<file path="src/rtl/ifu_if.sv">
// Instruction-memory fetch bus: valid/ready request, valid-qualified response.
interface ifu_if;
    localparam int unsigned XLEN = 32;

    logic            mem_req_valid;
    logic            mem_req_ready;
    logic [XLEN-1:0] mem_addr;
    logic            mem_resp_valid;
    logic            mem_resp_err;
    logic [XLEN-1:0] mem_rdata;

    modport master (
        output mem_req_valid,
        output mem_addr,
        input  mem_req_ready,
        input  mem_resp_valid,
        input  mem_resp_err,
        input  mem_rdata
    );

    modport slave (
        input  mem_req_valid,
        input  mem_addr,
        output mem_req_ready,
        output mem_resp_valid,
        output mem_resp_err,
        output mem_rdata
    );
endinterface

</file>
<file path="src/rtl/ifu.sv">
// Instruction fetch unit: single outstanding fetch, PC advanced only by the
// retire path, sticky fault on bus error or misaligned next PC.
module ifu #(
    parameter logic [31:0] RESET_PC = 32'h8000_0000
) (
    input  logic         clock,
    input  logic         reset_n,
    ifu_if.master        mem,
    output logic         inst_valid,
    output logic [31:0]  inst,
    output logic [31:0]  pc,
    input  logic         pc_next_valid,
    input  logic [31:0]  pc_next,
    output logic         fault,
    output logic [31:0]  fetch_cnt
);
    localparam int unsigned XLEN     = 32;
    localparam logic [XLEN-1:0] NOP  = XLEN'(32'h0000_0013);

    typedef enum logic [1:0] {
        S_REQ   = 2'd0,
        S_WAIT  = 2'd1,
        S_HOLD  = 2'd2,
        S_FAULT = 2'd3
    } state_t;

    state_t          state_q;
    state_t          state_nx;
    logic [XLEN-1:0] pc_nx;
    logic [XLEN-1:0] inst_nx;
    logic [XLEN-1:0] cnt_nx;
    logic            req_valid_q;

    assign mem.mem_req_valid = req_valid_q;
    assign mem.mem_addr      = pc;

    // State register
    always_ff @(posedge clock) begin
        if (!reset_n) begin
            state_q <= S_REQ;
        end else begin
            state_q <= state_nx;
        end
    end

    // Next-state and datapath update selection
    always_comb begin
        state_nx = state_q;
        pc_nx    = pc;
        inst_nx  = inst;
        cnt_nx   = fetch_cnt;
        case (state_q)
            S_REQ: begin
                if (mem.mem_req_ready) begin
                    state_nx = S_WAIT;
                end
            end
            S_WAIT: begin
                if (mem.mem_resp_valid) begin
                    if (mem.mem_resp_err) begin
                        state_nx = S_FAULT;
                    end else begin
                        inst_nx  = mem.mem_rdata;
                        cnt_nx   = fetch_cnt + XLEN'(1);
                        state_nx = S_HOLD;
                    end
                end
            end
            S_HOLD: begin
                if (pc_next_valid) begin
                    pc_nx    = pc_next;
                    state_nx = (pc_next[1:0] == 2'b00) ? S_REQ : S_FAULT;
                end
            end
            S_FAULT: begin
                state_nx = S_FAULT;
            end
            default: begin
                state_nx = S_FAULT;
            end
        endcase
    end

    // Datapath registers; handshake flags are registered decodes of the next state
    always_ff @(posedge clock) begin
        if (!reset_n) begin
            pc          <= RESET_PC;
            inst        <= NOP;
            fetch_cnt   <= '0;
            req_valid_q <= 1'b1;
            inst_valid  <= 1'b0;
            fault       <= 1'b0;
        end else begin
            pc          <= pc_nx;
            inst        <= inst_nx;
            fetch_cnt   <= cnt_nx;
            req_valid_q <= (state_nx == S_REQ);
            inst_valid  <= (state_nx == S_HOLD);
            fault       <= (state_nx == S_FAULT);
        end
    end
endmodule

</file>
<file path="src/flat_wrapper.sv">
// flat-port wrapper written by rule: the top's interface ports become plain ports
module ifu_flat 
#(
    parameter logic [31:0] RESET_PC = 32'h8000_0000
)
  (clock, reset_n, inst_valid, inst, pc, pc_next_valid, pc_next, fault, fetch_cnt, mem_mem_req_valid, mem_mem_addr, mem_mem_req_ready, mem_mem_resp_valid, mem_mem_resp_err, mem_mem_rdata);
  ifu_if mem_i ();
  input  logic clock;
  input  logic reset_n;
  output logic inst_valid;
  output logic [31:0] inst;
  output logic [31:0] pc;
  input  logic pc_next_valid;
  input  logic [31:0] pc_next;
  output logic fault;
  output logic [31:0] fetch_cnt;
  output wire logic [$bits(mem_i.mem_req_valid)-1:0] mem_mem_req_valid;
  output wire logic [$bits(mem_i.mem_addr)-1:0] mem_mem_addr;
  input wire logic [$bits(mem_i.mem_req_ready)-1:0] mem_mem_req_ready;
  input wire logic [$bits(mem_i.mem_resp_valid)-1:0] mem_mem_resp_valid;
  input wire logic [$bits(mem_i.mem_resp_err)-1:0] mem_mem_resp_err;
  input wire logic [$bits(mem_i.mem_rdata)-1:0] mem_mem_rdata;
  assign mem_mem_req_valid = mem_i.mem_req_valid;
  assign mem_mem_addr = mem_i.mem_addr;
  assign mem_i.mem_req_ready = mem_mem_req_ready;
  assign mem_i.mem_resp_valid = mem_mem_resp_valid;
  assign mem_i.mem_resp_err = mem_mem_resp_err;
  assign mem_i.mem_rdata = mem_mem_rdata;
  ifu #(.RESET_PC(RESET_PC)) u_core (.clock(clock), .reset_n(reset_n), .mem(mem_i), .inst_valid(inst_valid), .inst(inst), .pc(pc), .pc_next_valid(pc_next_valid), .pc_next(pc_next), .fault(fault), .fetch_cnt(fetch_cnt));
endmodule
</file>
<file path="config.mk">
export PLATFORM = asap7
export DESIGN_NAME = ifu_flat
export DESIGN_NICKNAME = d
export VERILOG_FILES = /design/src/rtl/ifu_if.sv /design/src/rtl/ifu.sv /design/src/flat_wrapper.sv
export SDC_FILE = /design/constraint.sdc
export NUM_CORES = 1
export LEC_CHECK = 0
export BUFFER_PORTS_ARGS = -buffer_cell BUFx2_ASAP7_75t_R
export CAP_MARGIN = 10
export CELL_PAD_IN_SITES_DETAIL_PLACEMENT = 0
export CELL_PAD_IN_SITES_GLOBAL_PLACEMENT = 1
export CORE_MARGIN = 1.5
export CORE_UTILIZATION = 38
export CORNER = TC
export DETAILED_ROUTE_END_ITERATION = 10
export GPL_ROUTABILITY_DRIVEN = 1
export MAX_ROUTING_LAYER = M5
export PLACE_DENSITY = 0.92
export REMOVE_ABC_BUFFERS = 1
export SLEW_MARGIN = 30
export SYNTH_ARGS = -nofsm -noshare
export SYNTH_HDL_FRONTEND = slang
export SYNTH_SLANG_ARGS = --single-unit
</file>
<file path="constraint.sdc">
# times in ps, capacitances in fF
create_clock -name clock -period 340 [get_ports clock]
set_input_delay 51 -clock clock [delete_from_list [all_inputs] [get_ports clock]]
set_output_delay 51 -clock clock [all_outputs]
set_load 2 [all_outputs]
</file>
==> run metrics, run 1 <==
status=completed; most common cell after layout, fill and taps aside=BUFx2; sequential area share after synthesis=44.3%; Sequential Area=29.5 um^2; # IOs=201; setup slack after layout=27.5 ps; Antenna Nets Post-Route=0; placed cells=772; CTS tree=built; RSZ-0062 raised after global routing=no; slew at the pin closest to its max-slew limit=123 ps; number of global-route vias before repair=4897; crit path max fanout=11; first-pass GRT wire length=2.33 mm; DR DRC count=0; Cell Pwr Density=8300 nW/um^2; total congestion overflow=0; row cnt=48; Crit path arrival time=368 ps; post-place setup slack=26.9 ps; fin crit share=91.9%; worst hold slack=10.6 ps; Die ar.=263 um^2; vias post-DR=4953; Initial Utilization=38.9%; die height=16.2 um; Hold Fails Final Rpt=0; peak supply drop=2.36 mV; Setup Crit Path Kind=reg2reg; min cycle time layout=313 ps; Fmax=3200 MHz; Slew Limit Fails=0; relative slew slack=61.4%; Tot Pwr=0.000682 W; CTS root buffer=BUFx4; DR vias/cell=6.26; Mean Syn Cell Area=0.125 um^2; Post-Layout Cell Count=791; CP Launch Type=flop; Yosys reg bits=101; DR WL/cell=1.93 um; P&R area growth vs syn=23.6%; Starting DRT DRC Count=137; fillers=844; total track usage=8.93%; Mapped Cells=531; cts bufs inserted=9; required time of the critical path=395 ps; CP Capture Type=flop; # diodes=0; Post-Syn Area=66.5 um^2; Multi-input gate area=27.6 um^2; clock slew at reported path FFs=31 ps; synthesis warning total=1; maxcap violations=0; share of cells above drive strength 1=49.6%; Pleak=82.8 nW; commonest cells after routing, fill and taps aside=BUFx2 (204), INVx1 (104), DFFHQNx1 (101), NAND2x1 (71), OA211x2 (63); DP HPWL=1.19 mm; largest net degree at the start of global routing=66; core area=171 um^2; endpoints failing setup=0; hold crit path type=in2reg; Worst-Skew Late Latency=67 ps; final net count=760; Synth cell types=25; Clock Skew=5.03 ps; GPL Wtd Cong=0.626; H-tree depth=3; Port Buffers=200; clock buffer depth=2; # Post-CTS Setup Buffers=0; DRT Pass-1 Iters=4; TritonCTS Sinks=101; routed wire length=1.52 mm; Die X=16.2 um
## through the flow
step                cell area [um^2]  utilization [%]  setup TNS (ps)
floorplan                       61.6                -           -3125
CTS                             82.2             48.1               0
global route                    82.2             48.1               0
detailed placement              79.9             46.8               0
global placement                79.9             46.8               0
finish                          82.2             48.1               0
## where the power goes
group / switching (W) / total [W] / leakage (nW) / internal, W
clock: 0.000121 / 0.000224 / 2.63 / 0.000103
combinational: 0.0000408 / 0.0000838 / 57.9 / 0.0000430
sequential: 0.00000799 / 0.000374 / 22.2 / 0.000366
## sequential cells by signal (all words and copies together) (netlist names)
register,cells
u_core.fault,1
u_core.mem.mem_req_valid,1
u_core.inst_valid,1
u_core.state_q,2
u_core.inst,32
u_core.mem.mem_addr,32
u_core.fetch_cnt,32
## synthesized netlist by cell type
master | count | area (um^2)
BUFx6f | 3 | 0.437
NOR2x1 | 2 | 0.175
OA211x2 | 63 | 7.35
AND2x2 | 21 | 1.84
BUFx2 | 59 | 4.30
AO32x1 | 1 | 0.117
XNOR2x1 | 4 | 0.700
OR3x1 | 19 | 1.66
OR5x1 | 14 | 1.63
AND3x2 | 3 | 0.306
AND2x4 | 1 | 0.146
NOR3x1 | 3 | 0.481
OAI21x1 | 9 | 1.05
NAND2x1 | 71 | 6.21
INVx1 | 104 | 4.55
OA21x2 | 6 | 0.612
OR2x2 | 6 | 0.525
AO21x1 | 3 | 0.262
OR4x1 | 14 | 1.43
XNOR2x2 | 15 | 2.41
AND3x1 | 5 | 0.437
OR5x2 | 1 | 0.131
BUFx3 | 2 | 0.175
OR4x2 | 1 | 0.117
DFFHQNx1 | 101 | 29.5
## worst paths after layout
path / slack (ps) / startpoint / cells past startpoint / endpoint
setup / recovery: 27 / u_core.fetch_cnt[0] / 5 / u_core.fetch_cnt[31]
hold / removal: 11 / mem_mem_rdata[13] / 2 / u_core.inst[13]
setup reg to reg: 27 / u_core.fetch_cnt[0] / 5 / u_core.fetch_cnt[31]
hold reg to reg: 65 / u_core.inst[4] / 3 / u_core.inst[4]
## logic make-up after synthesis
kind of cell / Yosys count / share of synthesized area, %
AO/OA/AOI/OAI: 82 / 14.1
buffers and inverters: 168 / 14.2
AND/OR/NAND/NOR: 161 / 22.7
XOR/XNOR: 19 / 4.67
flip-flops: 101 / 44.3
## critical path, stage by stage (launching register included)
cell and delay (ps):
DFFHQNx1 69, OR2x2 30, OR5x1 75, OR4x1 75, OAI21x1 21, AND3x2 29
## what timing repair did
item | CTS | global route
hold endpoints to repair | 3 | 0
hold buffers | 3 | 0
resized for setup | 0 | 0
## final cells by class
type / count / share of cell area (%)
Multi-Input combinational cell: 262 / 33.6
Sequential cell: 101 / 35.8
Tap cell: 96 / 3.41
Clock inverter: 3 / 0.337
Clock buffer: 13 / 2.13
Timing Repair Buffer: 212 / 19.2
Inverter: 104 / 5.54
## metal layers
metal	GRT usage, %	routed length (um)	vias up
M5	3.74	115	0
M4	3.75	179	101
M1	-	-	1992
M2	14.8	597	2516
M6	-	0	0
M3	11.8	631	344
M7	-	0	-
(Power assumes the default switching activity.)
==> run 2, diff against run 1 <==
CORE_UTILIZATION = 41   (was 38)
PLACE_DENSITY = 0.95   (was 0.92)
clock period = 360 ps   (was 340 ps; I/O delays follow)
==> run 2 against run 1 <==
  * Global-route usage grew 0.94 points
  * Sequential power shrank 5.3%
  * Clock-buffer cell count up 3
  * Flip-flop and latch count did not move
  * Largest cell class unchanged
  * Worst setup slack gained 5.2 ps
  * Combinational power fell by 4.9%
  * Die area shrank 6.0%
  * Highest routed layer unchanged
  * Final area up 0.21%
  * Critical path depth is the same
  * Register-to-register slack improved by 5 ps
  * Critical path type unchanged
  * Clock skew is 0.11 ps higher
==> run metrics, run 2 (synthesis results as in run 1) <==
RSZ-0062 raised after global routing=no; post-place setup slack=32.8 ps (+5.94 ps); routed wire length=1.56 mm (+2.3%); P&R area growth vs syn=23.8%; CP dominant cell by count=OR5x1; Port Buffers=200 (unchanged); clock buffer depth=2 (unchanged); Fmax=3060 MHz (-4.5%); DRT Pass-1 Iters=4 (unchanged); Die X=15.7 um (-3.0%); Tot Pwr=0.000662 W (-2.9%); fillers=816 (-3.3%); DR DRC count=0 (unchanged); first-pass GRT wire length=2.42 mm (+3.5%); total congestion overflow=0 (unchanged); H-tree depth=3 (unchanged); core area=158 um^2 (-7.7%); cts bufs inserted=9 (unchanged); most common cell after layout, fill and taps aside=BUFx2; largest net degree at the start of global routing=66 (unchanged); Cell Chain, Critical Path=OR4x1, OR5x1, OR5x1, XNOR2x2, AND2x2; Sum Neg Setup Slack=0 ps (unchanged); Starting DRT DRC Count=156 (+14%); Cell Pwr Density=8040 nW/um^2 (-3.1%); Crit path arrival time=382 ps (+14 ps); slew at the pin closest to its max-slew limit=140 ps (+16.3 ps); GPL Wtd Cong=0.648 (+3.4%); Die ar.=248 um^2 (-6.0%); CTS tree=built; Worst R2R Setup Slack=33 ps (+5 ps); Slew Limit Fails=0 (unchanged); Post-CTS Resized=0 (unchanged); hold crit path type=in2reg; hold path depth=3 (+1); DP HPWL=1.23 mm (+3.3%); row cnt=46 (-4.2%); reg2reg end=u_core.fetch_cnt[26]; Hold Path Origin=mem_mem_rdata[1]; share of cells above drive strength 1=49.6% (unchanged); fin crit share=90.9% (-1.0 points); slowest CP cell=OR5x1; total track usage=9.87% (+0.94 points); DR vias/cell=6.31 (+0.75%); required time of the critical path=414 ps (+19 ps); Clock Skew=5.14 ps (+0.113 ps); CP Capture Type=flop; Worst-Skew Late Latency=66 ps (about the same); worst hold slack=5.22 ps (-5.38 ps); Setup Crit Path Kind=reg2reg; Initial Utilization=42.2% (+3.2 points); Pleak=83.6 nW (+0.99%); # diodes=0 (unchanged); clock slew at reported path FFs=30 ps (-2 ps); CP Launch Type=flop; crit path max fanout=15 (+4); final net count=760 (unchanged); placed cell areas=80.1 um^2 (+0.18%); # IOs=201 (unchanged); Worst R2R Path Depth=5 (unchanged); # Post-CTS Setup Buffers=0 (unchanged); post-route cell area=82.3 um^2 (+0.21%); TritonCTS Sinks=101 (unchanged); Antenna Nets Post-Route=0 (unchanged); vias post-DR=4965 (+0.24%); die height=15.7 um (-3.0%); status=completed; Crit path largest cell delay=91 ps (+15 ps); endpoints failing setup=0 (unchanged); setup slack after layout=32.7 ps (+5.22 ps); maxcap violations=0 (unchanged); DR WL/cell=1.98 um (+2.8%); relative slew slack=56.4% (-5.1 points); WHS Endpoint=u_core.inst[1]; CTS root buffer=BUFx4; min cycle time layout=327 ps (+14.8 ps); number of global-route vias before repair=4989 (+1.9%); worst reg2reg startpoint=u_core.fetch_cnt[2]; Post-CTS Hold Buffers=0 (-3); commonest cells after routing, fill and taps aside=BUFx2 (201), INVx1 (104), DFFHQNx1 (101), NAND2x1 (71), OA211x2 (63); Hold Fails Final Rpt=0 (unchanged); peak supply drop=3.45 mV (+47%)
## run 2: cell types whose count changed in the layout (fill, tap and decap cells not counted)
cell    previous run  this run
BUFx2            204       201
BUFx3              6         9
BUFx10             1         3
INVx5              2         0
BUFx4f             1         2
INVx3              1         0
## run 2: worst max path at each step
| stage | startpoint | endpoint | slack [ps] | cells after the start |
|---|---|---|---|---|
| 2_1_floorplan | u_core.state_q[1] | u_core.mem.mem_req_valid | -70 | 5 |
| 3_3_place_gp | u_core.fetch_cnt[2] | u_core.fetch_cnt[24] | 38 | 5 |
| 3_5_place_dp | u_core.fetch_cnt[2] | u_core.fetch_cnt[26] | 33 | 5 |
| 4_1_cts | u_core.fetch_cnt[2] | u_core.fetch_cnt[26] | 33 | 5 |
| 5_1_grt | u_core.fetch_cnt[2] | u_core.fetch_cnt[26] | 23 | 5 |
| 6_report | u_core.fetch_cnt[2] | u_core.fetch_cnt[26] | 33 | 5 |
## run 2: layout make-up
| cell class | count | area [um^2] | area share (%) |
|---|---|---|---|
| clock buffers | 16 | 2.27 | 2.76 |
| inverters | 104 | 4.55 | 5.52 |
| multi-input cells | 262 | 27.6 | 33.5 |
| flip-flops and latches | 101 | 29.5 | 35.8 |
| well taps | 92 | 2.68 | 3.26 |
| repair buffers | 212 | 15.8 | 19.2 |
## run 2: per-stage QoR
step                util, %  cells
floorplan                 -    467
finish                 52.2    787
detailed placement     50.8    771
global placement       50.8    771
global route           52.2    787
CTS                    52.2    787
## run 2: layer usage
| layer | global-route usage, % | vias to the layer above | wire length [um] |
|---|---|---|---|
| M5 | 3.18 | 0 | 92 |
| M4 | 4.18 | 89 | 197 |
| M1 | - | 1993 | - |
| M2 | 17.0 | 2531 | 629 |
| M7 | - | - | 0 |
| M6 | - | 0 | 0 |
| M3 | 13.2 | 352 | 640 |
## run 2: critical path, delay by kind of cell (launching register included)
family        cells  cell delay [ps]
xor+xnor          1               31
simple gates      4              212
flops             1               69
## run 2: where the power goes
part           switching [W]  internal (W)  leakage [nW]
Combinational      0.0000389     0.0000408          58.3
Sequential        0.00000758      0.000346          22.2
Clock               0.000109      0.000120          3.05
Total               0.000155      0.000507          83.6
==> run 3, diff against run 2 <==
MAX_ROUTING_LAYER = not set   (was M5)
==> run 3 against run 2 <==
  * Cell count increased by 0.13%
  * Routed wire length decreased by 0.71%
  * Total power decreased by 3.3%
  * Sequential share of layout area increased by 0.070 points
  * Largest power group unchanged
  * Maximum frequency decreased by 0.80%
  * Register-to-register slack got worse by 3 ps
  * Final area decreased by 0.19%
  * Sequential power about the same
  * Clock skew increased by 0.42 ps
  * Worst hold slack got worse by 0.59 ps
==> run metrics, run 3 (synthesis results as in run 1) <==
CP dominant cell by count=OR5x1; Sum Neg Setup Slack=0 ps (unchanged); crit path from=u_core.fetch_cnt[2]; total congestion overflow=0 (unchanged); required time of the critical path=418 ps (+3 ps); reg2reg end=u_core.fetch_cnt[26]; status=completed; most common cell after layout, fill and taps aside=BUFx2; Crit path largest cell delay=92 ps (+2 ps); Sequential Area=29.5 um^2 (unchanged); Worst R2R Setup Slack=30 ps (-3 ps); maxcap violations=0 (unchanged); Antenna Nets Post-Route=0 (unchanged); TritonCTS Sinks=101 (unchanged); commonest cells after routing, fill and taps aside=BUFx2 (205), INVx1 (104), DFFHQNx1 (101), NAND2x1 (71), OA211x2 (63); vias post-DR=4983 (+0.36%); GPL Wtd Cong=0.575 (-11%); first-pass GRT wire length=2.41 mm (-0.17%); crit path to=u_core.fetch_cnt[26]; Multi-input gate area=27.6 um^2 (unchanged); DR vias/cell=6.32 (+0.24%); DRT Pass-1 Iters=4 (unchanged); Cell Pwr Density=7800 nW/um^2 (-3.1%); switching share of power=24.1% (+0.66 points); crit path max fanout=15 (unchanged); DR DRC count=0 (unchanged); CTS root buffer=BUFx4; Crit path arrival time=388 ps (+6 ps); CP Launch Type=flop; clock buffer depth=2 (unchanged); total track usage=7.50% (-2.4 points); sequential power share=55.2% (+1.8 points); # Post-CTS Setup Buffers=0 (unchanged); number of global-route vias before repair=4781 (-4.2%); DR WL/cell=1.96 um (-0.83%); post-route cell area=82.2 um^2 (-0.19%); fin crit share=91.7% (+0.73 points); # diodes=0 (unchanged); Hold Fails Final Rpt=0 (unchanged); relative slew slack=54.1% (-2.3 points); DP HPWL=1.21 mm (-1.6%); routed wire length=1.55 mm (-0.71%); slowest CP cell=OR5x1; Fmax=3030 MHz (-0.80%); core area=158 um^2 (unchanged); Initial Utilization=42.2% (unchanged); CTS tree=built; Worst R2R Path Depth=5 (unchanged); endpoints failing setup=0 (unchanged); row cnt=46 (unchanged); P&R area growth vs syn=23.6%; Slew Limit Fails=0 (unchanged); die height=15.7 um (unchanged); Die X=15.7 um (unchanged); slew at the pin closest to its max-slew limit=147 ps (+7.22 ps); RSZ-0062 raised after global routing=no; peak supply drop=2.39 mV (-31%); Comb power frac=12.5% (+0.5 points); Pleak=83.2 nW (-0.42%); placed cell areas=80.0 um^2 (about the same); Port Buffers=200 (unchanged); Power Internal=0.000486 W (-4.1%); H-tree depth=3 (unchanged); largest net degree at the start of global routing=66 (unchanged); share of cells above drive strength 1=49.7% (+0.072 points); hold crit path type=in2reg; Worst-Skew Late Latency=66 ps (about the same); Starting DRT DRC Count=126 (-19%); cts bufs inserted=9 (unchanged); hold path depth=3 (unchanged); Clock power frac=32.3% (-2.3 points); Setup Crit Path Kind=reg2reg; CP Capture Type=flop; Cell Chain, Critical Path=OR4x1, OR5x1, OR5x1, XNOR2x2, AND2x2; Switching Power=0.000154 W (-0.52%); # IOs=201 (unchanged); Die ar.=248 um^2 (unchanged); min cycle time layout=330 ps (+2.64 ps); clock slew at reported path FFs=29 ps (about the same); Clock Skew=5.57 ps (+0.424 ps); worst reg2reg startpoint=u_core.fetch_cnt[2]; final net count=761 (+0.13%); fillers=797 (-2.3%)
-- run 3: cell types whose count changed in the layout (fill, tap and decap cells not counted), sizes merged --
cell	change
INV	+1
-- run 3: routing by layer --
metal	vias to the layer above	routed length, um	part of all wire [%]	global-route usage (%)
M2	2543	601	39	16.6
M4	95	226	15	4.91
M1	1995	-	-	-
M3	350	637	41	12.7
M5	0	84	5.4	2.95
M7	-	0	0	0
M6	0	0	0	0
-- run 3: repair_timing --
action                    in CTS  in global routing
resized for setup              0                  0
hold buffers                   0                  2
hold endpoints to repair       0                  2
-- run 3: power groups by stage --
stage	combinational (W)	clock, W	sequential (W)
2_1_floorplan	0.0000439	0	0.000367
3_3_place_gp	0.0000793	0	0.000368
3_5_place_dp	0.0000801	0	0.000368
4_1_cts	0.0000806	0.000211	0.000354
5_1_grt	0.0000847	0.000220	0.000354
6_report	0.0000802	0.000207	0.000354
-- run 3: stage by stage --
stage	instances	total power, W	worst slack (ps)	hold slack, ps	util, %
final	788	0.000641	30.0	4.64	52.1
after global routing	788	0.000659	21.4	0.0869	52.1
after CTS	786	0.000646	33.8	1.35	52.1
after detailed placement	770	0.000448	30.4	65.2	50.8
after global placement	770	0.000447	38.0	64.8	50.8
after floorplan	467	0.000411	-70.4	50.1	-
-- run 3: cell type report --
cell class                      count  share of cell area [%]
Clock inverter                      1                   0.124
Tap cell                           92                    3.26
Clock buffer                       15                    2.31
Inverter                          104                    5.53
Timing Repair Buffer              213                    19.4
Sequential cell                   101                    35.8
Multi-Input combinational cell    262                    33.6
-- run 3: worst min-delay path by stage --
stage | start | to
floorplan | reset_n | u_core.inst[0]
global route | mem_mem_rdata[0] | u_core.inst[0]
global placement | u_core.mem.mem_addr[31] | u_core.mem.mem_addr[31]
detailed placement | u_core.mem.mem_addr[31] | u_core.mem.mem_addr[31]
CTS | mem_mem_rdata[4] | u_core.inst[4]
finish | mem_mem_rdata[0] | u_core.inst[0]
-- run 3: critical path, delay by kind of cell (launching register included) --
kind	cells	cell delay, ps
xor gates and xnor gates	1	31
and+or+nand+nor	4	215
DFF	1	70
